--- src/rtl/color_frame_classifier_pkg.sv ---
// Shared definitions for the RGB332 frame colour classifier:
// frame geometry, RGB332 field accessors, verdict codes, FSM states
// and the per-frame verdict rule.
package color_frame_classifier_pkg;

  localparam int SCREEN_WIDTH  = 176;
  localparam int SCREEN_HEIGHT = 144;
  localparam int ADDR_W        = 15;
  localparam int CNT_W         = 15;

  typedef enum logic [1:0] {
    CLR_NONE = 2'b00,
    CLR_RED  = 2'b01,
    CLR_BLUE = 2'b10
  } color_t;

  typedef enum logic [1:0] {
    ST_IDLE   = 2'd0,
    ST_SCAN   = 2'd1,
    ST_DRAIN  = 2'd2,
    ST_DECIDE = 2'd3
  } state_t;

  // RGB332 layout: R=[7:5] G=[4:2] B=[1:0]
  function automatic logic [2:0] r_field(input logic [7:0] pix);
    return pix[7:5];
  endfunction

  function automatic logic [2:0] g_field(input logic [7:0] pix);
    return pix[4:2];
  endfunction

  function automatic logic [1:0] b_field(input logic [7:0] pix);
    return pix[1:0];
  endfunction

  // Strict majority plus a minimum count; ties always give NONE.
  function automatic color_t decide_color(input logic [CNT_W-1:0] red,
                                          input logic [CNT_W-1:0] blue,
                                          input logic [CNT_W-1:0] min_count);
    if (red > blue && red >= min_count) return CLR_RED;
    if (blue > red && blue >= min_count) return CLR_BLUE;
    return CLR_NONE;
  endfunction

endpackage

--- src/rtl/rgb332_classifier.sv ---
// Combinational per-pixel test: is this RGB332 pixel red-dominant or
// blue-dominant. The 2-bit B field is zero-extended before comparing
// against the 3-bit "other channel" ceiling.
module rgb332_classifier
  import color_frame_classifier_pkg::*;
(
  input  logic [7:0] pixel,
  input  logic [2:0] r_min,
  input  logic [1:0] b_min,
  input  logic [2:0] other_max,
  output logic       is_red,
  output logic       is_blue
);

  assign is_red  = (r_field(pixel) >= r_min) &&
                   (g_field(pixel) <= other_max) &&
                   ({1'b0, b_field(pixel)} <= other_max);

  assign is_blue = (b_field(pixel) >= b_min) &&
                   (r_field(pixel) <= other_max) &&
                   (g_field(pixel) <= other_max);

endmodule

--- src/rtl/color_frame_classifier.sv ---
// Scans one stored frame out of the dual-port buffer, one read address
// per cycle, counts red- and blue-dominant pixels and publishes a verdict.
//
// Control protocol: start is a request sampled only while idle (busy=0);
// there is no queuing. done is a single-cycle pulse, and result/counts
// take their new values on the clock edge that ends that pulse. abort
// cancels any active scan without a done pulse and leaves the previously
// published result and counts untouched.
module color_frame_classifier
  import color_frame_classifier_pkg::*;
#(
  parameter int               WIDTH      = SCREEN_WIDTH,
  parameter int               HEIGHT     = SCREEN_HEIGHT,
  parameter int               RD_LATENCY = 1,
  parameter logic [2:0]       R_MIN      = 3'd5,
  parameter logic [1:0]       B_MIN      = 2'd2,
  parameter logic [2:0]       OTHER_MAX  = 3'd2,
  parameter logic [CNT_W-1:0] MIN_COUNT  = 15'd500
) (
  input  logic              clock,
  input  logic              reset,
  input  logic              start,
  input  logic              abort,
  input  logic [7:0]        pixel_in,
  output logic [ADDR_W-1:0] read_addr,
  output logic              busy,
  output logic              done,
  output logic [1:0]        result,
  output logic [CNT_W-1:0]  red_count,
  output logic [CNT_W-1:0]  blue_count,
  output logic [1:0]        fsm_state
);

  localparam int XW = (WIDTH  > 1) ? $clog2(WIDTH)  : 1;
  localparam int YW = (HEIGHT > 1) ? $clog2(HEIGHT) : 1;
  localparam int DW = (RD_LATENCY > 1) ? $clog2(RD_LATENCY) : 1;

  localparam logic [XW-1:0]     X_LAST   = XW'(WIDTH - 1);
  localparam logic [YW-1:0]     Y_LAST   = YW'(HEIGHT - 1);
  localparam logic [ADDR_W-1:0] ROW_STEP = ADDR_W'(WIDTH);
  localparam logic [DW-1:0]     D_LAST   = DW'(RD_LATENCY - 1);

  state_t                state;
  state_t                state_next;
  logic [XW-1:0]         x;
  logic [YW-1:0]         y;
  logic [ADDR_W-1:0]     row_base;
  logic [RD_LATENCY-1:0] valid_sr;
  logic [DW-1:0]         drain_cnt;
  logic [CNT_W-1:0]      red_work;
  logic [CNT_W-1:0]      blue_work;
  logic                  is_red;
  logic                  is_blue;
  logic                  pix_valid;
  logic                  scan_start;
  logic                  last_addr;
  color_t                verdict;

  assign scan_start = (state == ST_IDLE) && start && !abort;
  assign last_addr  = (x == X_LAST) && (y == Y_LAST);
  assign pix_valid  = valid_sr[RD_LATENCY-1];
  assign verdict    = decide_color(red_work, blue_work, MIN_COUNT);

  assign busy      = (state != ST_IDLE);
  assign done      = (state == ST_DECIDE) && !abort;
  assign fsm_state = state;
  // row_base tracks y*WIDTH so the address needs no multiplier.
  assign read_addr = (state == ST_SCAN) ? (row_base + ADDR_W'(x)) : '0;

  rgb332_classifier u_classifier (
    .pixel     (pixel_in),
    .r_min     (R_MIN),
    .b_min     (B_MIN),
    .other_max (OTHER_MAX),
    .is_red    (is_red),
    .is_blue   (is_blue)
  );

  // FSM state register.
  always_ff @(posedge clock) begin
    if (!reset) state <= ST_IDLE;
    else        state <= state_next;
  end

  // FSM next-state logic; abort wins over normal progress in any busy state.
  always_comb begin
    state_next = state;
    case (state)
      ST_IDLE: begin
        if (scan_start) state_next = ST_SCAN;
      end
      ST_SCAN: begin
        if (abort)          state_next = ST_IDLE;
        else if (last_addr) state_next = ST_DRAIN;
      end
      ST_DRAIN: begin
        if (abort)                    state_next = ST_IDLE;
        else if (drain_cnt == D_LAST) state_next = ST_DECIDE;
      end
      ST_DECIDE: begin
        state_next = ST_IDLE;
      end
      default: state_next = ST_IDLE;
    endcase
  end

  // Raster x/y walk; held at zero outside SCAN so each scan starts at address 0.
  always_ff @(posedge clock) begin
    if (!reset || state != ST_SCAN) begin
      x        <= '0;
      y        <= '0;
      row_base <= '0;
    end else if (x == X_LAST) begin
      x        <= '0;
      y        <= y + 1'b1;
      row_base <= row_base + ROW_STEP;
    end else begin
      x <= x + 1'b1;
    end
  end

  // Valid tags follow each issued address through the buffer read latency.
  always_ff @(posedge clock) begin
    if (!reset) begin
      valid_sr <= '0;
    end else begin
      valid_sr[0] <= (state == ST_SCAN) && !abort;
      for (int i = 1; i < RD_LATENCY; i++) valid_sr[i] <= valid_sr[i-1];
    end
  end

  // Counts the cycles spent waiting for the last read to return.
  always_ff @(posedge clock) begin
    if (!reset || state != ST_DRAIN) drain_cnt <= '0;
    else                             drain_cnt <= drain_cnt + 1'b1;
  end

  // Working pixel counters, cleared at scan start and saturating at all-ones.
  always_ff @(posedge clock) begin
    if (!reset || scan_start) begin
      red_work  <= '0;
      blue_work <= '0;
    end else if (pix_valid) begin
      if (is_red && red_work != '1)   red_work  <= red_work + 1'b1;
      if (is_blue && blue_work != '1) blue_work <= blue_work + 1'b1;
    end
  end

  // Publish counts and verdict at the end of DECIDE unless the scan is aborted.
  always_ff @(posedge clock) begin
    if (!reset) begin
      result     <= CLR_NONE;
      red_count  <= '0;
      blue_count <= '0;
    end else if (state == ST_DECIDE && !abort) begin
      result     <= verdict;
      red_count  <= red_work;
      blue_count <= blue_work;
    end
  end

endmodule

--- config.mk ---
export PLATFORM = asap7
export DESIGN_NAME = color_frame_classifier
export DESIGN_NICKNAME = d
export VERILOG_FILES = /design/src/rtl/color_frame_classifier_pkg.sv /design/src/rtl/rgb332_classifier.sv /design/src/rtl/color_frame_classifier.sv
export SDC_FILE = /design/constraint.sdc
export NUM_CORES = 1
export LEC_CHECK = 0
export ABC_AREA = 1
export BUFFER_PORTS_ARGS = -buffer_cell BUFx4_ASAP7_75t_R
export CAP_MARGIN = 30
export CORE_MARGIN = 2
export CORE_UTILIZATION = 43
export CORNER = WC
export DETAILED_ROUTE_END_ITERATION = 8
export HOLD_SLACK_MARGIN = 12.0
export PLACE_DENSITY = 0.65
export RECOVER_POWER = 25
export SYNTH_ARGS = -nofsm -noshare
export SYNTH_HDL_FRONTEND = slang
export SYNTH_SLANG_ARGS = --single-unit
--- constraint.sdc ---
# times in ps, capacitances in fF
create_clock -name clock -period 430 [get_ports clock]
set_clock_uncertainty 10 [all_clocks]
set_input_delay 21.5 -clock clock [delete_from_list [all_inputs] [get_ports clock]]
set_output_delay 21.5 -clock clock [all_outputs]
set_load 10 [all_outputs]
--- asap7_excerpts/config.mk ---
# Some lines of asap7/config.mk
# The design's config.mk overrides what is set with ?=.
export DONT_USE_CELLS          = *x1p*_ASAP7* *xp*_ASAP7*
export DONT_USE_CELLS          += SDF* ICG*
export IO_PLACER_H             ?= M4
export IO_PLACER_V             ?= M5
export MIN_ROUTING_LAYER       ?= M2
export MIN_CLK_ROUTING_LAYER   ?= M4
export MAX_ROUTING_LAYER       ?= M7
--- asap7_excerpts/tech.lef ---
# Some lines of asap7/lef/asap7_tech_1x_201209.lef
LAYER M2
  TYPE ROUTING ;
  DIRECTION HORIZONTAL ;
  WIDTH 0.018 ;
  PITCH 0.045 0.036 ;
END M2
LAYER M3
  TYPE ROUTING ;
  DIRECTION VERTICAL ;
  PITCH 0.036 ;
  WIDTH 0.018 ;
END M3
LAYER M4
  TYPE ROUTING ;
  DIRECTION HORIZONTAL ;
  PITCH 0.048 ;
  WIDTH 0.024 ;
END M4
LAYER M5
  TYPE ROUTING ;
  DIRECTION VERTICAL ;
  PITCH 0.048 ;
  WIDTH 0.024 ;
END M5
LAYER M6
  TYPE ROUTING ;
  DIRECTION HORIZONTAL ;
  PITCH 0.064 ;
  WIDTH 0.032 ;
END M6
LAYER M7
  TYPE ROUTING ;
  DIRECTION VERTICAL ;
  PITCH 0.064 ;
  WIDTH 0.032 ;
  TYPE ROUTING ;
  DIRECTION VERTICAL ;
END M7
# Some lines of asap7/lef/asap7sc7p5t_28_R_1x_220121a.lef
SITE asap7sc7p5t
  CLASS CORE ;
  SIZE 0.054 BY 0.270 ;
END asap7sc7p5t
--- asap7_excerpts/setRC.tcl ---
# Some lines of asap7/setRC.tcl
# kohm/um and fF/um, for estimates until the routed wires are extracted.
set_layer_rc -layer M2 -resistance 4.62311E-02 -capacitance 1.84542E-01
set_layer_rc -layer M3 -resistance 3.63251E-02 -capacitance 1.53955E-01
set_layer_rc -layer M4 -resistance 2.03083E-02 -capacitance 1.89434E-01
set_layer_rc -layer M5 -resistance 1.93005E-02 -capacitance 1.71593E-01
set_layer_rc -layer M6 -resistance 1.18619E-02 -capacitance 1.76146E-01
set_layer_rc -layer M7 -resistance 1.25311E-02 -capacitance 1.47030E-01
set_wire_rc -signal -resistance 3.23151E-02 -capacitance 1.73323E-01
set_wire_rc -clock -resistance 5.13971E-02 -capacitance 1.44549E-01
--- asap7_excerpts/cells.lib ---
/* Excerpt of the cell library that the flow read, with its values unchanged. Cells: for some kinds
   of gate, the type with the most instances after synthesis (run 1). Some cells of the worst setup
   path after layout (run 1) are included. Delay tables are given for some arcs of that path, cut to
   the rows and columns near its slews and loads. Where several tables fit an arc's edges, the
   slowest sets its delay; tables that set no delay on this path are left out. Further tables are
   examples, with their first few index points only. All files have the units and conditions of the
   first. Other cells, attributes and tables are omitted. */
/* asap7/lib/NLDM/asap7sc7p5t_AO_RVT_SS_nldm_211120.lib.gz */
library (asap7sc7p5t_AO_RVT_SS_nldm_211120) {
  delay_model : table_lookup;
  capacitive_load_unit (1,ff);
  leakage_power_unit : "1pW";
  time_unit : "1ps";
  voltage_unit : "1V";
  input_threshold_pct_fall : 50;
  input_threshold_pct_rise : 50;
  nom_temperature : 100;
  nom_voltage : 0.63;
  output_threshold_pct_fall : 50;
  output_threshold_pct_rise : 50;
  slew_lower_threshold_pct_fall : 10;
  slew_lower_threshold_pct_rise : 10;
  slew_upper_threshold_pct_fall : 90;
  slew_upper_threshold_pct_rise : 90;
  operating_conditions (PVT_0P63V_100C) {
    process : 1;
    temperature : 100;
    voltage : 0.63;
  }
  cell (AOI21x1_ASAP7_75t_R) {
    area : 0.11664;
    leakage_power () {
      value : 1808.77;
    }
    pin (Y) {
      direction : output;
      function : "(!A1 * !B) + (!A2 * !B)";
    }
    pin (A1) {
      direction : input;
      capacitance : 1.02945;
      rise_capacitance : 1.02081;
      fall_capacitance : 1.02945;
    }
    pin (A2) {
      direction : input;
      capacitance : 0.885352;
      rise_capacitance : 0.885352;
      fall_capacitance : 0.883103;
    }
    pin (B) {
      direction : input;
      capacitance : 1.06635;
      rise_capacitance : 1.06635;
      fall_capacitance : 1.06424;
    }
  }
}
/* asap7/lib/NLDM/asap7sc7p5t_INVBUF_RVT_SS_nldm_220122.lib.gz */
library (asap7sc7p5t_INVBUF_RVT_SS_nldm_211120) {
  lu_table_template (delay_template_7x7_x1) {
    variable_1 : input_net_transition;
    variable_2 : total_output_net_capacitance;
  }
  cell (INVx1_ASAP7_75t_R) {
    area : 0.04374;
    leakage_power () {
      value : 707.158;
    }
    pin (Y) {
      direction : output;
      function : "!A";
      timing () {
        related_pin : "A";
        timing_sense : negative_unate;
        timing_type : combinational;
        cell_fall (delay_template_7x7_x1) {
          index_1 ("20, 40, 80, 160");
          index_2 ("0.72, 1.44, 2.88");
          values ( \
            "13.3213, 17.2632, 24.2587", \
            "17.9629, 23.5335, 31.9242", \
            "24.2246, 32.2549, 44.0278", \
            "32.7812, 43.8698, 60.0924" \
          );
        }
      }
    }
    pin (A) {
      direction : input;
      capacitance : 0.578766;
      rise_capacitance : 0.578766;
      fall_capacitance : 0.578112;
    }
  }
}
/* asap7/lib/NLDM/asap7sc7p5t_OA_RVT_SS_nldm_211120.lib.gz */
library (asap7sc7p5t_OA_RVT_SS_nldm_211120) {
  cell (OA21x2_ASAP7_75t_R) {
    area : 0.10206;
    leakage_power () {
      value : 2495.68;
    }
    pin (Y) {
      direction : output;
      function : "(A1 * B) + (A2 * B)";
    }
    pin (A1) {
      direction : input;
      capacitance : 0.513005;
      rise_capacitance : 0.508331;
      fall_capacitance : 0.513005;
    }
    pin (A2) {
      direction : input;
      capacitance : 0.542924;
      rise_capacitance : 0.542924;
      fall_capacitance : 0.542145;
    }
    pin (B) {
      direction : input;
      capacitance : 0.531608;
      rise_capacitance : 0.531608;
      fall_capacitance : 0.525547;
    }
  }
}
/* asap7/lib/NLDM/asap7sc7p5t_SEQ_RVT_SS_nldm_220123.lib */
library (asap7sc7p5t_SEQ_RVT_SS_nldm_220123) {
  lu_table_template (delay_template_7x7) {
    variable_1 : input_net_transition;
    variable_2 : total_output_net_capacitance;
  }
  power_lut_template (passive_power_template_7x1) {
    variable_1 : input_transition_time;
  }
  cell (DFFHQNx1_ASAP7_75t_R) {
    area : 0.2916;
    leakage_power () {
      value : 3148.24;
    }
    pin (QN) {
      direction : output;
      function : "IQN";
      timing () {
        related_pin : "CLK";
        timing_sense : non_unate;
        timing_type : rising_edge;
        cell_rise (delay_template_7x7) {
          index_1 ("20, 40, 80");
          index_2 ("0.72, 1.44, 2.88");
          values ( \
            "74.3807, 82.0118, 94.5251", \
            "81.1795, 88.81, 101.323", \
            "91.51, 99.1698, 111.686" \
          );
        }
      }
    }
    pin (CLK) {
      direction : input;
      capacitance : 0.446638;
      rise_capacitance : 0.446567;
      fall_capacitance : 0.446638;
      internal_power () {
        when : "(!D * !QN)";
        fall_power (passive_power_template_7x1) {
          index_1 ("5, 10");
          values ( \
            "0.451302, 0.449199" \
          );
        }
      }
    }
    pin (D) {
      direction : input;
      capacitance : 0.524726;
      rise_capacitance : 0.524726;
      fall_capacitance : 0.518657;
    }
    ff (IQN,IQNN) {
      clocked_on : "CLK";
      next_state : "!D";
    }
  }
}
/* asap7/lib/NLDM/asap7sc7p5t_SIMPLE_RVT_SS_nldm_211120.lib.gz */
library (asap7sc7p5t_SIMPLE_RVT_SS_nldm_211120) {
  lu_table_template (delay_template_7x7_x1) {
    variable_1 : input_net_transition;
    variable_2 : total_output_net_capacitance;
  }
  power_lut_template (power_template_7x7_x1) {
    variable_1 : input_transition_time;
    variable_2 : total_output_net_capacitance;
  }
  cell (FAx1_ASAP7_75t_R) {
    area : 0.20412;
    pin (CON) {
      direction : output;
      function : "(!A * !B) + (!A * !CI) + (!B * !CI)";
      timing () {
        related_pin : "CI";
        timing_sense : negative_unate;
        timing_type : combinational;
        when : "(!A * B)";
        cell_rise (delay_template_7x7_x1) {
          index_1 ("20, 40");
          index_2 ("0.72, 1.44");
          values ( \
            "32.0129, 41.5366", \
            "38.159, 47.5405" \
          );
        }
      }
    }
    pin (SN) {
      direction : output;
      function : "(A * B * !CI) + (A * !B * CI) + (!A * B * CI) + (!A * !B * !CI)";
    }
    pin (A) {
      direction : input;
      capacitance : 1.68142;
      rise_capacitance : 1.68142;
      fall_capacitance : 1.67812;
    }
    pin (B) {
      direction : input;
      capacitance : 1.83977;
      rise_capacitance : 1.83875;
      fall_capacitance : 1.83977;
    }
    pin (CI) {
      direction : input;
      capacitance : 1.3961;
      rise_capacitance : 1.3915;
      fall_capacitance : 1.3961;
    }
  }
  cell (NAND2x1_ASAP7_75t_R) {
    area : 0.08748;
    leakage_power () {
      value : 1019.9;
    }
    pin (Y) {
      direction : output;
      function : "(!A) + (!B)";
      internal_power () {
        related_pin : "B";
        rise_power (power_template_7x7_x1) {
          index_1 ("5, 10, 20");
          index_2 ("0.72, 1.44, 2.88");
          values ( \
            "0.154834, 0.159677, 0.1632", \
            "0.148475, 0.154539, 0.158739", \
            "0.143537, 0.146808, 0.152931" \
          );
        }
      }
    }
    pin (A) {
      direction : input;
      capacitance : 0.924899;
      rise_capacitance : 0.924899;
      fall_capacitance : 0.89242;
    }
    pin (B) {
      direction : input;
      capacitance : 0.924444;
      rise_capacitance : 0.924352;
      fall_capacitance : 0.924444;
    }
  }
  cell (NOR3x2_ASAP7_75t_R) {
    area : 0.2916;
    pin (Y) {
      direction : output;
      function : "(!A * !B * !C)";
      timing () {
        related_pin : "A";
        timing_sense : negative_unate;
        timing_type : combinational;
        cell_fall (delay_template_7x7_x1) {
          index_1 ("5, 10, 20, 40");
          index_2 ("1.44, 2.88, 5.76, 11.52");
          values ( \
            "12.1638, 15.9651, 23.1528, 37.261", \
            "13.9111, 17.6525, 25.0764, 39.2262", \
            "17.4619, 21.2991, 28.6968, 42.8791", \
            "23.0361, 28.0922, 36.0358, 50.4919" \
          );
        }
      }
    }
    pin (A) {
      direction : input;
      capacitance : 2.50344;
      rise_capacitance : 2.50344;
      fall_capacitance : 2.49566;
    }
    pin (B) {
      direction : input;
      capacitance : 2.43679;
      rise_capacitance : 2.37101;
      fall_capacitance : 2.43679;
    }
    pin (C) {
      direction : input;
      capacitance : 2.24021;
      rise_capacitance : 2.15452;
      fall_capacitance : 2.24021;
    }
  }
}
**Yosys cells after proc, flatten, opt, wreduce, memory -nomap -nowiden**

Index checks and enable logic that the tools add are counted.

- Flip-flop bits (word level): 97
- Input port bits: 12
- Output and inout port bits: 51

- Eq/ne operators: 12
- $lt $le $gt $ge: 9
- Multiplexer cells: 14
- Reductions and logical operators: 24
- Add/sub/neg operators: 7

Operators by type and width:

| operator | number |
|---|---|
| 15-bit by 1-bit adder with 15-bit output, second input constant | 2 |
| 15-bit by 9-bit >= comparator with 1-bit output, second input constant | 2 |
| 15-bit > comparator | 2 |
| 15-bit inequality test, second input constant | 2 |
| 2-bit two-way mux | 9 |
| 8-bit by 1-bit adder with 8-bit output, second input constant | 2 |
| 8-bit == test, second input constant | 2 |
| 15-bit by 8-bit adder with 15-bit output | 1 |
| 15-bit by 8-bit adder with 15-bit output, second input constant | 1 |
| 15-bit two-way mux | 1 |
| 1-bit logical AND | 13 |
| 2-bit one-hot mux with 4 select lines | 1 |
| 3-bit by 2-bit <= comparator with 1-bit output, second input constant | 2 |
| 3-bit inequality test, second input constant | 2 |
| 2-bit == test, second input constant | 2 |
| 2-bit inequality test, second input constant | 2 |
| 2-bit AND reduction | 2 |
| 3-bit >= comparator, second input constant | 1 |
| 1-bit logical OR | 3 |
| 1-bit two-way mux | 3 |
| 3-bit AND reduction | 1 |
| 2-bit by 1-bit == test with 1-bit output, second input constant | 1 |
| 2-bit >= comparator, second input constant | 1 |
| 2-bit <= comparator, second input constant | 1 |
| other kinds (6) | 7 |

**Depth between registers and ports, before layout**

Gate-level depths: netlist (run 1).

- Depth in word-level cells: 6
- Gate-level depth with buffers: 10

**By module**

A second synthesis (run 1) with hierarchy kept.

- Cells, all modules: 737
- Area total of the unflattened synthesis: 86.255 um^2

Modules (own cells, without submodules):

| module | instances | sequential area each (um^2) | area each (um^2) | cells each |
|---|---|---|---|---|
| color_frame_classifier | 1 | 27.119 | 82.727 | 699 |
| rgb332_classifier | 1 | 0.000 | 3.528 | 38 |

**Worst setup path before layout (run 1)**

OpenSTA, ideal clock, no wires.

- Path kind: register to output
- Start: register row_base[4]
- End: output port read_addr[10]
- Stages on the path, launching flop included: 9
- Required time: 398.5 ps
- Slack: -36.0 ps
- Arrival time: 434.5 ps
- Path buffers: 1
- Cell sequence: DFFHQNx1 -> BUFx2 -> NOR2x1 -> FAx1 -> INVx1 -> AOI21x1 -> NOR3x2 -> NAND2x1 -> AND3x1

- Longest elaborated chain between the ends: 2

Ends and longest elaborated chain:

| what | RTL line | text |
|---|---|---|
| start, declared | color_frame_classifier.sv:47 | `logic [ADDR_W-1:0] row_base;` |
| start signal, assigned | color_frame_classifier.sv:116 | `row_base <= row_base + ROW_STEP;` |
| 15-bit by 8-bit adder with 15-bit output | color_frame_classifier.sv:68 | `assign read_addr = (state == ST_SCAN) ? (row_base + ADDR_W'(x)) : '0;` |
| 15-bit two-way mux | color_frame_classifier.sv:68 |  |
| end, declared | color_frame_classifier.sv:25 | `output logic [ADDR_W-1:0] read_addr,` |

Every way passes these cells.

**Worst setup path in the final report (run 1)**

Same ends and word-level chain as after synthesis.

**The excerpt's cells in the synthesized netlist (run 1)**

Instances and area:

| cell type | number | area (um^2) |
|---|---|---|
| INVx1 | 109 | 4.768 |
| DFFHQNx1 | 93 | 27.119 |
| NAND2x1 | 82 | 7.173 |
| OA21x2 | 69 | 7.042 |
| AOI21x1 | 52 | 6.065 |
| NOR3x2 | 1 | 0.292 |
| FAx1 | 1 | 0.204 |
| other types (36) | 291 | 32.382 |
| total | 698 | 85.045 |

**Worst setup path after layout (run 1), arc by arc**

Extracted parasitics: loads include the wires, and delays are computed at the effective capacitance, not at the whole load.

- Path kind: register to output
- Launch clock arrival: 95.1 ps

Arcs:

| cell type | timing arc | transitions | wire delay to the input (ps) | input transition (ps) | output load (fF) | cell delay (ps) |
|---|---|---|---|---|---|---|
| DFFHQNx1 | CLK -> QN | rise -> rise | 0.0 | 40.3 | 1.60 | 90.2 |
| NOR2x1 | A -> Y | rise -> fall | 0.0 | 41.0 | 2.30 | 33.1 |
| FAx1 | CI -> CON | fall -> rise | 0.3 | 35.6 | 0.67 | 36.1 |
| INVx1 | A -> Y | rise -> fall | 0.0 | 55.5 | 1.53 | 27.5 |
| AOI21x1 | A2 -> Y | fall -> rise | 0.1 | 29.0 | 3.51 | 38.6 |
| BUFx6f | A -> Y | rise -> rise | 0.8 | 62.1 | 2.57 | 37.4 |
| NOR3x2 | A -> Y | rise -> fall | 0.2 | 14.3 | 4.29 | 22.6 |
| NAND2x1 | B -> Y | fall -> rise | 0.5 | 59.0 | 1.54 | 34.9 |
| AND3x2 | B -> Y | rise -> rise | 0.1 | 39.4 | 1.14 | 47.7 |
| BUFx6f | A -> Y | rise -> rise | 0.0 | 20.2 | 10.25 | 34.3 |

- Arrival time: 501.2 ps
- Required time: 398.5 ps
- Slack: -102.7 ps

==> out/metrics.yaml, run 1 <==
outcome:
  status: "finished, violations left"
  violations: "negative setup slack"
power_and_ir_drop:
  seq_power_share_pct: 45.7
  p_total_uw: 471
  peakVddDrop_v: 0.00197
  internal-power_uw: 328
  comb_power_share_pct: 23.4
  cellLeakagePower_nw: 1520
  power.density_nw_per_um2: 4670
  switching_share_pct: 30.0
  p_sw_uw: 141
  clkPwrFrac_pct: 30.9
worst_setup_path:
  path_common_cell: "BUFx6f"
  rrSetupSlack_ps: 8
  timing.rr.start: "x[4]$_SDFF_PP0_"
  ff2ff_path_depth: 7
  crit_path_end: "read_addr[10]"
  critPathLaunch: "row_base[4]$_SDFFE_PP0P_"
  r2r_end: "y[3]$_SDFFE_PP0P_"
  cp-start-kind: "flip-flop"
  path_class: "reg -> out"
  crit_buf_inv: 3
  critical-path-max-stage-delay_ps: 90
  cp_max_fo: 5
  slowest_stage: "DFFHQNx1"
  endpoint_kind: "primary output"
  required_ps: 399
  critPathArrivalTime_ps: 501
  crit_chain: "NOR2x1, FAx1, INVx1, AOI21x1, BUFx6f, NOR3x2, NAND2x1, AND3x2, BUFx6f"
  cp_top_family: "simple AND/OR/NAND/NOR gates"
  worst-path-stages: 9
place:
  hpwl_um: 1370
  place_area_um2: 96.7
  portBuffers: 62
  gp_congestion: 0.548
  place_ws_ps: -3.87
synth:
  ys_ff_latch: 93
  async_flop_share_pct: 0
  ys_warn_count: 1
  synth_cells: 698
  synth_top_area_share_pct: 31.9
  synthFlopType: "DFFHQNx1"
  synth.avg_cell_area_um2: 0.122
  synth.distinct_cells: 43
  syn_area_um2: 85.0
  seq_area_frac_synth_pct: 31.9
  syn_nets: 711
  ys_top_cells_by_area: "DFFHQNx1 (32%), NAND2x1 (8.4%), OA21x2 (8.3%)"
  yosys.area.top_type: "DFFHQNx1"
floorplanning:
  die-width_um: 18.1
  start_util_pct: 44.2
  die_y_um: 18.1
  io_pins: 63
  core_um2: 193
  placementRows: 51
  die_area_um2: 326
grt:
  grt_start_max_net_pins: 35
  grt_usage_pct: 6.46
  grt_overflow: 0
  grt_pass1_vias: 5673
  grt_pass1_wl_um: 2770
detailed_routing:
  drt-total-wl_um: 1710
  wire_per_inst_um: 1.83
  route.antenna.remaining_nets: 0
  firstDrtPassIters: 4
  wl_m2_um: 736
  vias: 6075
  via_per_inst: 6.49
  drc_errors: 0
  routed-wl-m4_um: 139
  dr_wl_m3_um: 810
  drt-initial-drc-count: 70
layout:
  fin_area_um2: 101
  nNetsFinal: 842
  drive_gt1_share_pct: 40.3
  area_delta_synth_final_pct: 18.5
  antenna_cells: 0
clocking:
  clk_pin_slew_ps: 40
  insertion_delay_ps: 97
  htreeDepth: 3
  cts-root-buf: "BUFx4"
  cts.sinks: 93
  tritoncts: "done"
  cts_max_path_buffers: 2
  cts_buffers: 9
timing:
  post-route-period-util_pct: 124
  maxSlewViolCount: 0
  timing.slew.headroom_pct: 62.0
  tightest_slew_ps: 122
  setup_ws_ps: -103
  rsz0062_at_grt: "yes"
  layout_min_cycle_time_ps: 533
  hold_violations: 0
  setup_viol: 9
  fmax_mhz: 1880
min_path:
  hold_class: "in -> reg"
  hp-start: "start"
run:
  max-cap-violations: 0
==> per-layer routing <==
| metal | global-route usage [%] | vias to the layer above | part of all wire, % |
|---|---|---|---|
| M5 | 1.14 | 0 | 1.5 |
| M4 | 2.27 | 44 | 8.1 |
| M7 | 0 | - | 0 |
| M2 | 15.3 | 3318 | 43 |
| M6 | 0 | 0 | 0 |
| M1 | - | 2478 | - |
| M3 | 12.6 | 235 | 47 |
==> repair_timing <==
action,CTS,global route
cloned,1,0
setup buffers,7,8
gates resized for setup,34,11
hold buffers,3,0
hold endpoints to repair,8,0
endpoints found under the setup margin,15,25
pin swaps,6,10
==> registers in the layout, summed over array words and instances, names as in the netlist <==
signal      flops
blue_count     15
blue_work      15
red_count      15
red_work       15
row_base       11
x               8
y               8
fsm_state       2
result          2
drain_cnt       1
pix_valid       1
==> how the worst min path moves through the flow <==
stage | to | depth (start not counted)
floorplan | result[1]$_SDFFE_PN0P_ | 2
global placement | drain_cnt$_SDFF_PP0_ | 1
detailed placement | drain_cnt$_SDFF_PP0_ | 1
CTS | fsm_state[1]$_SDFFE_PN0P_ | 5
global route | fsm_state[1]$_SDFFE_PN0P_ | 5
finish | fsm_state[1]$_SDFFE_PN0P_ | 5
==> final cells by class <==
class | instances | area [um^2]
clock buffer | 14 | 2.08
sequential | 93 | 27.1
tap | 102 | 2.97
timing repair buffer | 147 | 12.9
clock inverter | 2 | 0.190
multi-input combinational | 455 | 49.5
inverter | 123 | 6.02
fill | 1041 | 91.8
==> logic make-up (layout without fill, tap and decap cells) <==
family | Yosys count | in the layout | share of synthesized area [%]
compound gates | 183 | 183 | 23.5
xor+xnor | 31 | 31 | 5.85
fa+ha+maj | 4 | 4 | 0.703
buf+inv | 151 | 286 | 10.2
flops | 93 | 93 | 31.9
simple gates | 236 | 237 | 27.9
==> power by group through the flow <==
| stage | clock network, mW | registers, mW | logic, mW |
|---|---|---|---|
| 3_5_place_dp | 0 | 0.224 | 0.106 |
| 6_report | 0.146 | 0.215 | 0.110 |
| 5_1_grt | 0.153 | 0.215 | 0.115 |
| 4_1_cts | 0.148 | 0.215 | 0.112 |
| 2_1_floorplan | 0 | 0.224 | 0.0831 |
| 3_3_place_gp | 0 | 0.224 | 0.106 |
==> worst min-delay path, delay by kind of cell <==
kind	cells	cell delay, ps
AO/OA/AOI/OAI	3	66
buffers and inverters	1	33
AND/OR/NAND/NOR	1	31
==> metrics by stage <==
| stage | std cells | hold slack [ps] | util (%) | TNS [ps] |
|---|---|---|---|---|
| detailed placement | 901 | 75.4 | 50.2 | -6.77 |
| global placement | 901 | 75.8 | 50.2 | 0 |
| CTS | 928 | 17.8 | 52.3 | -770 |
| floorplan | 698 | 38.4 | - | -65.6 |
| finish | 936 | 22.0 | 52.3 | -744 |
| global route | 936 | 16.9 | 52.3 | -998 |
==> synthesized netlist by cell type (all sizes together), types with 15 or more instances <==
library cell  number
INV              123
OAI21             25
NAND2             93
AO21              25
NOR2              55
AND2              15
XOR2              27
AOI21             52
AND3              38
DFFHQN            93
BUF               28
OA21              69
==> cell usage in the layout (no fill, tap or decap), types with 2 or more instances in the layout <==
| cell | n |
|---|---|
| AND2x2 | 15 |
| AND3x1 | 34 |
| AND3x2 | 2 |
| AND3x4 | 2 |
| AND4x1 | 4 |
| AO21x1 | 25 |
| AOI21x1 | 52 |
| AOI22x1 | 3 |
| BUFx10 | 3 |
| BUFx2 | 91 |
| BUFx3 | 10 |
| BUFx4 | 37 |
| BUFx4f | 3 |
| BUFx5 | 2 |
| BUFx6f | 14 |
| DFFHQNx1 | 91 |
| DFFHQNx2 | 2 |
| INVx1 | 105 |
| INVx2 | 12 |
| INVx3 | 2 |
| INVx4 | 2 |
| INVx8 | 2 |
| MAJx2 | 3 |
| NAND2x1 | 82 |
| NAND2x2 | 11 |
| NAND3x1 | 9 |
| NAND3x2 | 2 |
| NOR2x1 | 49 |
| NOR2x2 | 6 |
| NOR3x1 | 7 |
| OA211x2 | 4 |
| OA21x2 | 69 |
| OAI21x1 | 25 |
| OR2x2 | 4 |
| OR3x1 | 6 |
| OR4x1 | 2 |
| XNOR2x2 | 4 |
| XOR2x2 | 27 |
No activity file was read; power rests on OpenSTA's default activity.
==> run 2: changes to the inputs <==
--- a/config.mk
+++ b/config.mk
@@ -9,10 +9,12 @@
 export BUFFER_PORTS_ARGS = -buffer_cell BUFx4_ASAP7_75t_R
 export CAP_MARGIN = 30
-export CORE_MARGIN = 2
+export CELL_PAD_IN_SITES_DETAIL_PLACEMENT = 1
+export CELL_PAD_IN_SITES_GLOBAL_PLACEMENT = 1
+export CORE_MARGIN = 0.5
 export CORE_UTILIZATION = 43
 export CORNER = WC
 export DETAILED_ROUTE_END_ITERATION = 8
 export HOLD_SLACK_MARGIN = 12.0
-export PLACE_DENSITY = 0.65
+export PLACE_DENSITY_LB_ADDON = 0.1
 export RECOVER_POWER = 25
 export SYNTH_ARGS = -nofsm -noshare
--- a/constraint.sdc
+++ b/constraint.sdc
@@ -4,3 +4,3 @@
 set_input_delay 21.5 -clock clock [delete_from_list [all_inputs] [get_ports clock]]
 set_output_delay 21.5 -clock clock [all_outputs]
-set_load 10 [all_outputs]
+set_load 5 [all_outputs]
==> out/metrics.yaml, run 2 (synthesis gave the netlist of run 1 again) <==
timing:
  setup_ws_ps: -105
  post-route-period-util_pct: 124
  hold_violations: 0
  tightest_slew_ps: 130
  rsz0062_at_grt: "yes"
  layout_min_cycle_time_ps: 535
  setup_viol: 9
  timing.slew.headroom_pct: 59.4
  maxSlewViolCount: 0
  fmax_mhz: 1870
detailed_routing:
  drc_errors: 0
  via_per_inst: 6.45
  wire_per_inst_um: 1.91
  firstDrtPassIters: 4
  drt-total-wl_um: 1800
  vias: 6093
  drt-initial-drc-count: 73
  route.antenna.remaining_nets: 0
floorplanning:
  io_pins: 63
  start_util_pct: 44.2
  die_area_um2: 227
  die_y_um: 15.1
  die-width_um: 15.1
  placementRows: 51
  core_um2: 193
place:
  gp_congestion: 0.545
  portBuffers: 62
  dpl.cell_count: 897
  place_area_um2: 96.5
  hpwl_um: 1380
worst_setup_path:
  critPathLaunch: "row_base[4]$_SDFFE_PP0P_"
  required_ps: 399
  cp_top_family: "compound AO/OA/AOI/OAI gates"
  crit_chain: "NOR2x1, FAx1, INVx1, AOI21x1, NOR3x1, AO21x1, AOI21x1, BUFx6f"
  slowest_stage: "DFFHQNx1"
  cp-start-kind: "flip-flop"
  path_common_cell: "AOI21x1"
  cp_max_fo: 4
  timing.rr.start: "x[6]$_SDFF_PP0_"
  path_class: "reg -> out"
  critical-path-max-stage-delay_ps: 91
  critPathArrivalTime_ps: 503
  crit_buf_inv: 2
  endpoint_kind: "primary output"
layout:
  nNetsFinal: 851
  finish.utilization_pct: 53.3
  antenna_cells: 0
  regArea_um2: 27.1
  multi_input_area_um2: 49.7
  nFillCells: 1371
  fin_area_um2: 103
  drive_gt1_share_pct: 41.6
  layout_common_cells: "INVx1 (103), DFFHQNx1 (91), NAND2x1 (80)"
  area_delta_synth_final_pct: 20.8
  fin_cells: 945
  final_common_cell: "INVx1"
clocking:
  insertion_delay_ps: 97
  cts-root-buf: "BUFx4"
  htreeDepth: 3
  cts_buffers: 9
  cts.sinks: 93
  clk_pin_slew_ps: 43
  tritoncts: "done"
  cts_max_path_buffers: 2
power_and_ir_drop:
  peakVddDrop_v: 0.00191
  cellLeakagePower_nw: 1610
  power.density_nw_per_um2: 4520
min_path:
  hold_class: "in -> reg"
  hp-start: "reset"
grt:
  grt_usage_pct: 9.96
  grt_pass1_wl_um: 2900
  grt_overflow: 0
  grt_pass1_vias: 6043
  grt_start_max_net_pins: 32
outcome:
  violations: "negative setup slack"
  status: "finished, violations left"
run:
  max-cap-violations: 0
==> run 2: what timing repair did <==
action,in CTS,in global routing
endpoints found under the hold margin,14,1
gates cloned,1,0
setup endpoints to repair,11,44
setup buffers,15,14
pin swaps,17,14
hold buffers,4,1
resized for setup,32,20
==> run 2: cell type report <==
cell class                      count  share of cell area [%]
Clock inverter                      2                   0.170
Clock buffer                       14                    2.11
Multi-Input combinational cell    455                    48.4
Inverter                          123                    5.92
Tap cell                          102                    2.90
Timing Repair Buffer              156                    14.1
Sequential cell                    93                    26.4
==> run 2: per-stage QoR <==
stage          setup TNS (ps)  total power, mW  worst slack [ps]  hold slack, ps
2_1_floorplan               0            0.293              4.54            38.4
3_3_place_gp                0            0.315              5.80            75.1
3_5_place_dp            -2.29            0.316             -2.29            79.4
4_1_cts                  -840            0.466              -114            14.6
5_1_grt                 -1101            0.477              -132            15.2
6_report                 -822            0.464              -105            24.0
==> run 2: worst paths after layout <==
kind / to / slack (ps) / cells after the start
max: read_addr[14] / -105 / 8
min: blue_count[6]$_SDFFE_PN0P_ / 24 / 4
max reg2reg: row_base[4]$_SDFFE_PP0P_ / 1 / 9
min reg2reg: drain_cnt$_SDFF_PP0_ / 79 / 1
==> run 2: worst reg2reg max path, stage delays in order, from the launching register on <==
cell	delay, ps
DFFHQNx1	105
BUFx3	41
INVx2	12
OR4x1	73
NOR2x2	33
BUFx6f	35
BUFx6f	28
NAND2x1	18
INVx1	20
OA21x2	34
==> run 2: per-layer routing <==
layer	wire length [um]	part of all wire, %	GRT usage (%)	vias up
M1	-	-	-	2496
M2	737	41	21.8	3370
M3	946	52	21.5	183
M4	83	4.6	2.11	44
M5	37	2.1	2.66	0
M6	0	0	0	0
M7	0	0	0	-
==> run 2: power by group <==
| group | total [mW] | switching, mW | internal [mW] |
|---|---|---|---|
| registers | 0.216 | 0.00312 | 0.212 |
| logic | 0.0969 | 0.0548 | 0.0408 |
| clock network | 0.151 | 0.0710 | 0.0802 |
==> run 3: changes to the inputs <==
CELL_PAD_IN_SITES_DETAIL_PLACEMENT = 0   (was 1)
CTS_BUF_LIST = BUFx8_ASAP7_75t_R   (was not set)
==> out/metrics.yaml, run 3 (synthesis gave the netlist of run 1 again) <==
floorplanning:
  core_um2: 193
  die-width_um: 15.1
  die_y_um: 15.1
  placementRows: 51
  io_pins: 63
  start_util_pct: 44.2
  die_area_um2: 227
timing:
  fmax_mhz: 1960
  layout_min_cycle_time_ps: 511
  tns_ps: -674
  tightest_slew_ps: 127
  fin_hold_ws_ps: 27.5
  timing.slew.headroom_pct: 60.2
  setup_ws_ps: -81.5
  rsz0062_at_grt: "yes"
  setup_viol: 10
  post-route-period-util_pct: 119
  hold_violations: 0
  maxSlewViolCount: 0
clocking:
  tritoncts: "done"
  clk_pin_slew_ps: 27
  insertion_delay_ps: 78
  cts_buffers: 9
  htreeDepth: 3
  cts.sinks: 93
  cts_max_path_buffers: 2
  cts-root-buf: "BUFx8"
grt:
  grt_pass1_vias: 5658
  grt_overflow: 0
  grt_pass1_wl_um: 2670
  grt_start_max_net_pins: 32
  grt_usage_pct: 9.07
layout:
  antenna_cells: 0
  final_common_cell: "INVx1"
  finish.utilization_pct: 52.1
  layout_common_cells: "INVx1 (106), DFFHQNx1 (91), NAND2x1 (81)"
  nFillCells: 1007
  regArea_um2: 27.1
  nNetsFinal: 832
  area_delta_synth_final_pct: 18.0
  fin_cells: 925
  drive_gt1_share_pct: 39.6
  multi_input_area_um2: 49.5
place:
  hpwl_um: 1280
  dpl.cell_count: 897
  portBuffers: 62
  place_ws_ps: 3.31
  gp_congestion: 0.545
power_and_ir_drop:
  power.density_nw_per_um2: 4420
  seq_power_share_pct: 49.0
  peakVddDrop_v: 0.00194
  clkPwrFrac_pct: 30.3
  cellLeakagePower_nw: 1540
  p_sw_uw: 125
  internal-power_uw: 317
  comb_power_share_pct: 20.7
  switching_share_pct: 28.2
detailed_routing:
  drt-total-wl_um: 1630
  route.antenna.remaining_nets: 0
  wire_per_inst_um: 1.77
  drt-initial-drc-count: 89
  routed-wl-m4_um: 83
  wl_m2_um: 689
  vias: 5939
  drc_errors: 0
  firstDrtPassIters: 3
  via_per_inst: 6.42
  dr_wl_m3_um: 826
worst_setup_path:
  rrSetupSlack_ps: 19
  required_ps: 399
  critPathLaunch: "row_base[4]$_SDFFE_PP0P_"
  ff2ff_path_depth: 8
  crit_path_end: "read_addr[14]"
  endpoint_kind: "primary output"
  slowest_stage: "DFFHQNx1"
  crit_chain: "NOR2x1, FAx1, INVx1, AOI21x1, NOR3x1, AO21x1, AOI21x1, BUFx6f"
  critical-path-max-stage-delay_ps: 87
  cp-start-kind: "flip-flop"
  timing.rr.start: "x[4]$_SDFF_PP0_"
  r2r_end: "row_base[9]$_SDFFE_PP0P_"
  critPathArrivalTime_ps: 480
  cp_max_fo: 4
  path_class: "reg -> out"
  path_common_cell: "AOI21x1"
outcome:
  violations: "negative setup slack"
  status: "finished, violations left"
min_path:
  hold_class: "in -> reg"
run:
  max-cap-violations: 0
==> run 3: cell types whose count changed in the layout (fill, tap and decap cells not counted), moves of 3 or more <==
cell	previous run	this run
BUFx10	4	0
BUFx4	60	52
BUFx6f	19	13
INVx1	103	106
BUFx2	75	62
BUFx8	0	10
==> run 3: area by class of cell <==
| class | instances | share of cell area [%] |
|---|---|---|
| Multi-Input combinational cell | 455 | 49.3 |
| Clock inverter | 5 | 0.334 |
| Clock buffer | 10 | 1.74 |
| Sequential cell | 93 | 27.0 |
| Tap cell | 102 | 2.96 |
| Timing Repair Buffer | 137 | 12.6 |
| Inverter | 123 | 5.97 |
==> run 3: critical path, delay by kind of cell, from the launching register on <==
family | cells | cell delay [ps]
simple gates | 2 | 94
fa+ha+maj | 1 | 39
flops | 1 | 87
buf+inv | 2 | 61
compound gates | 3 | 120
==> run 3: worst min path at each step <==
stage                                    start                endpoint  slack (ps)  depth (start not counted)
final                                    reset    drain_cnt$_SDFF_PP0_          28                          3
after global routing                     reset    drain_cnt$_SDFF_PP0_          27                          3
after CTS                                reset    drain_cnt$_SDFF_PP0_          24                          3
after detailed placement  drain_cnt$_SDFF_PP0_    drain_cnt$_SDFF_PP0_          77                          1
after global placement    drain_cnt$_SDFF_PP0_    drain_cnt$_SDFF_PP0_          75                          1
after floorplan                          reset  result[1]$_SDFFE_PN0P_          38                          2
==> run 3: per-layer routing <==
layer | global-route usage, % | share of wire [%] | vias up
M3 | 19.0 | 51 | 195
M1 | - | - | 2458
M7 | 0 | 0 | -
M4 | 1.95 | 5.1 | 45
M6 | 0 | 0 | 0
M2 | 20.6 | 42 | 3241
M5 | 2.32 | 2.0 | 0
==> run 3: power groups by stage <==
| stage | clock (mW) | combinational, mW | sequential [mW] |
|---|---|---|---|
| finish | 0.134 | 0.0919 | 0.217 |
| detailed placement | 0 | 0.0910 | 0.225 |
| global route | 0.144 | 0.0960 | 0.217 |
| global placement | 0 | 0.0906 | 0.225 |
| floorplan | 0 | 0.0694 | 0.224 |
| CTS | 0.137 | 0.0926 | 0.217 |
==> run 3: metrics by stage <==
step | power [mW] | instance area, um^2
floorplan | 0.293 | 85.1
global placement | 0.315 | 96.5
detailed placement | 0.316 | 96.5
CTS | 0.447 | 99.7
global route | 0.457 | 100
finish | 0.444 | 100
==> run 3: timing repair <==
action                                  in CTS  in global routing
resized for setup                           21                 14
cloned                                       1                  0
hold buffers                                 2                  0
pin swaps                                   13                 12
endpoints found under the setup margin      11                 25
setup buffers                                5                  6
endpoints found under the hold margin        2                  0
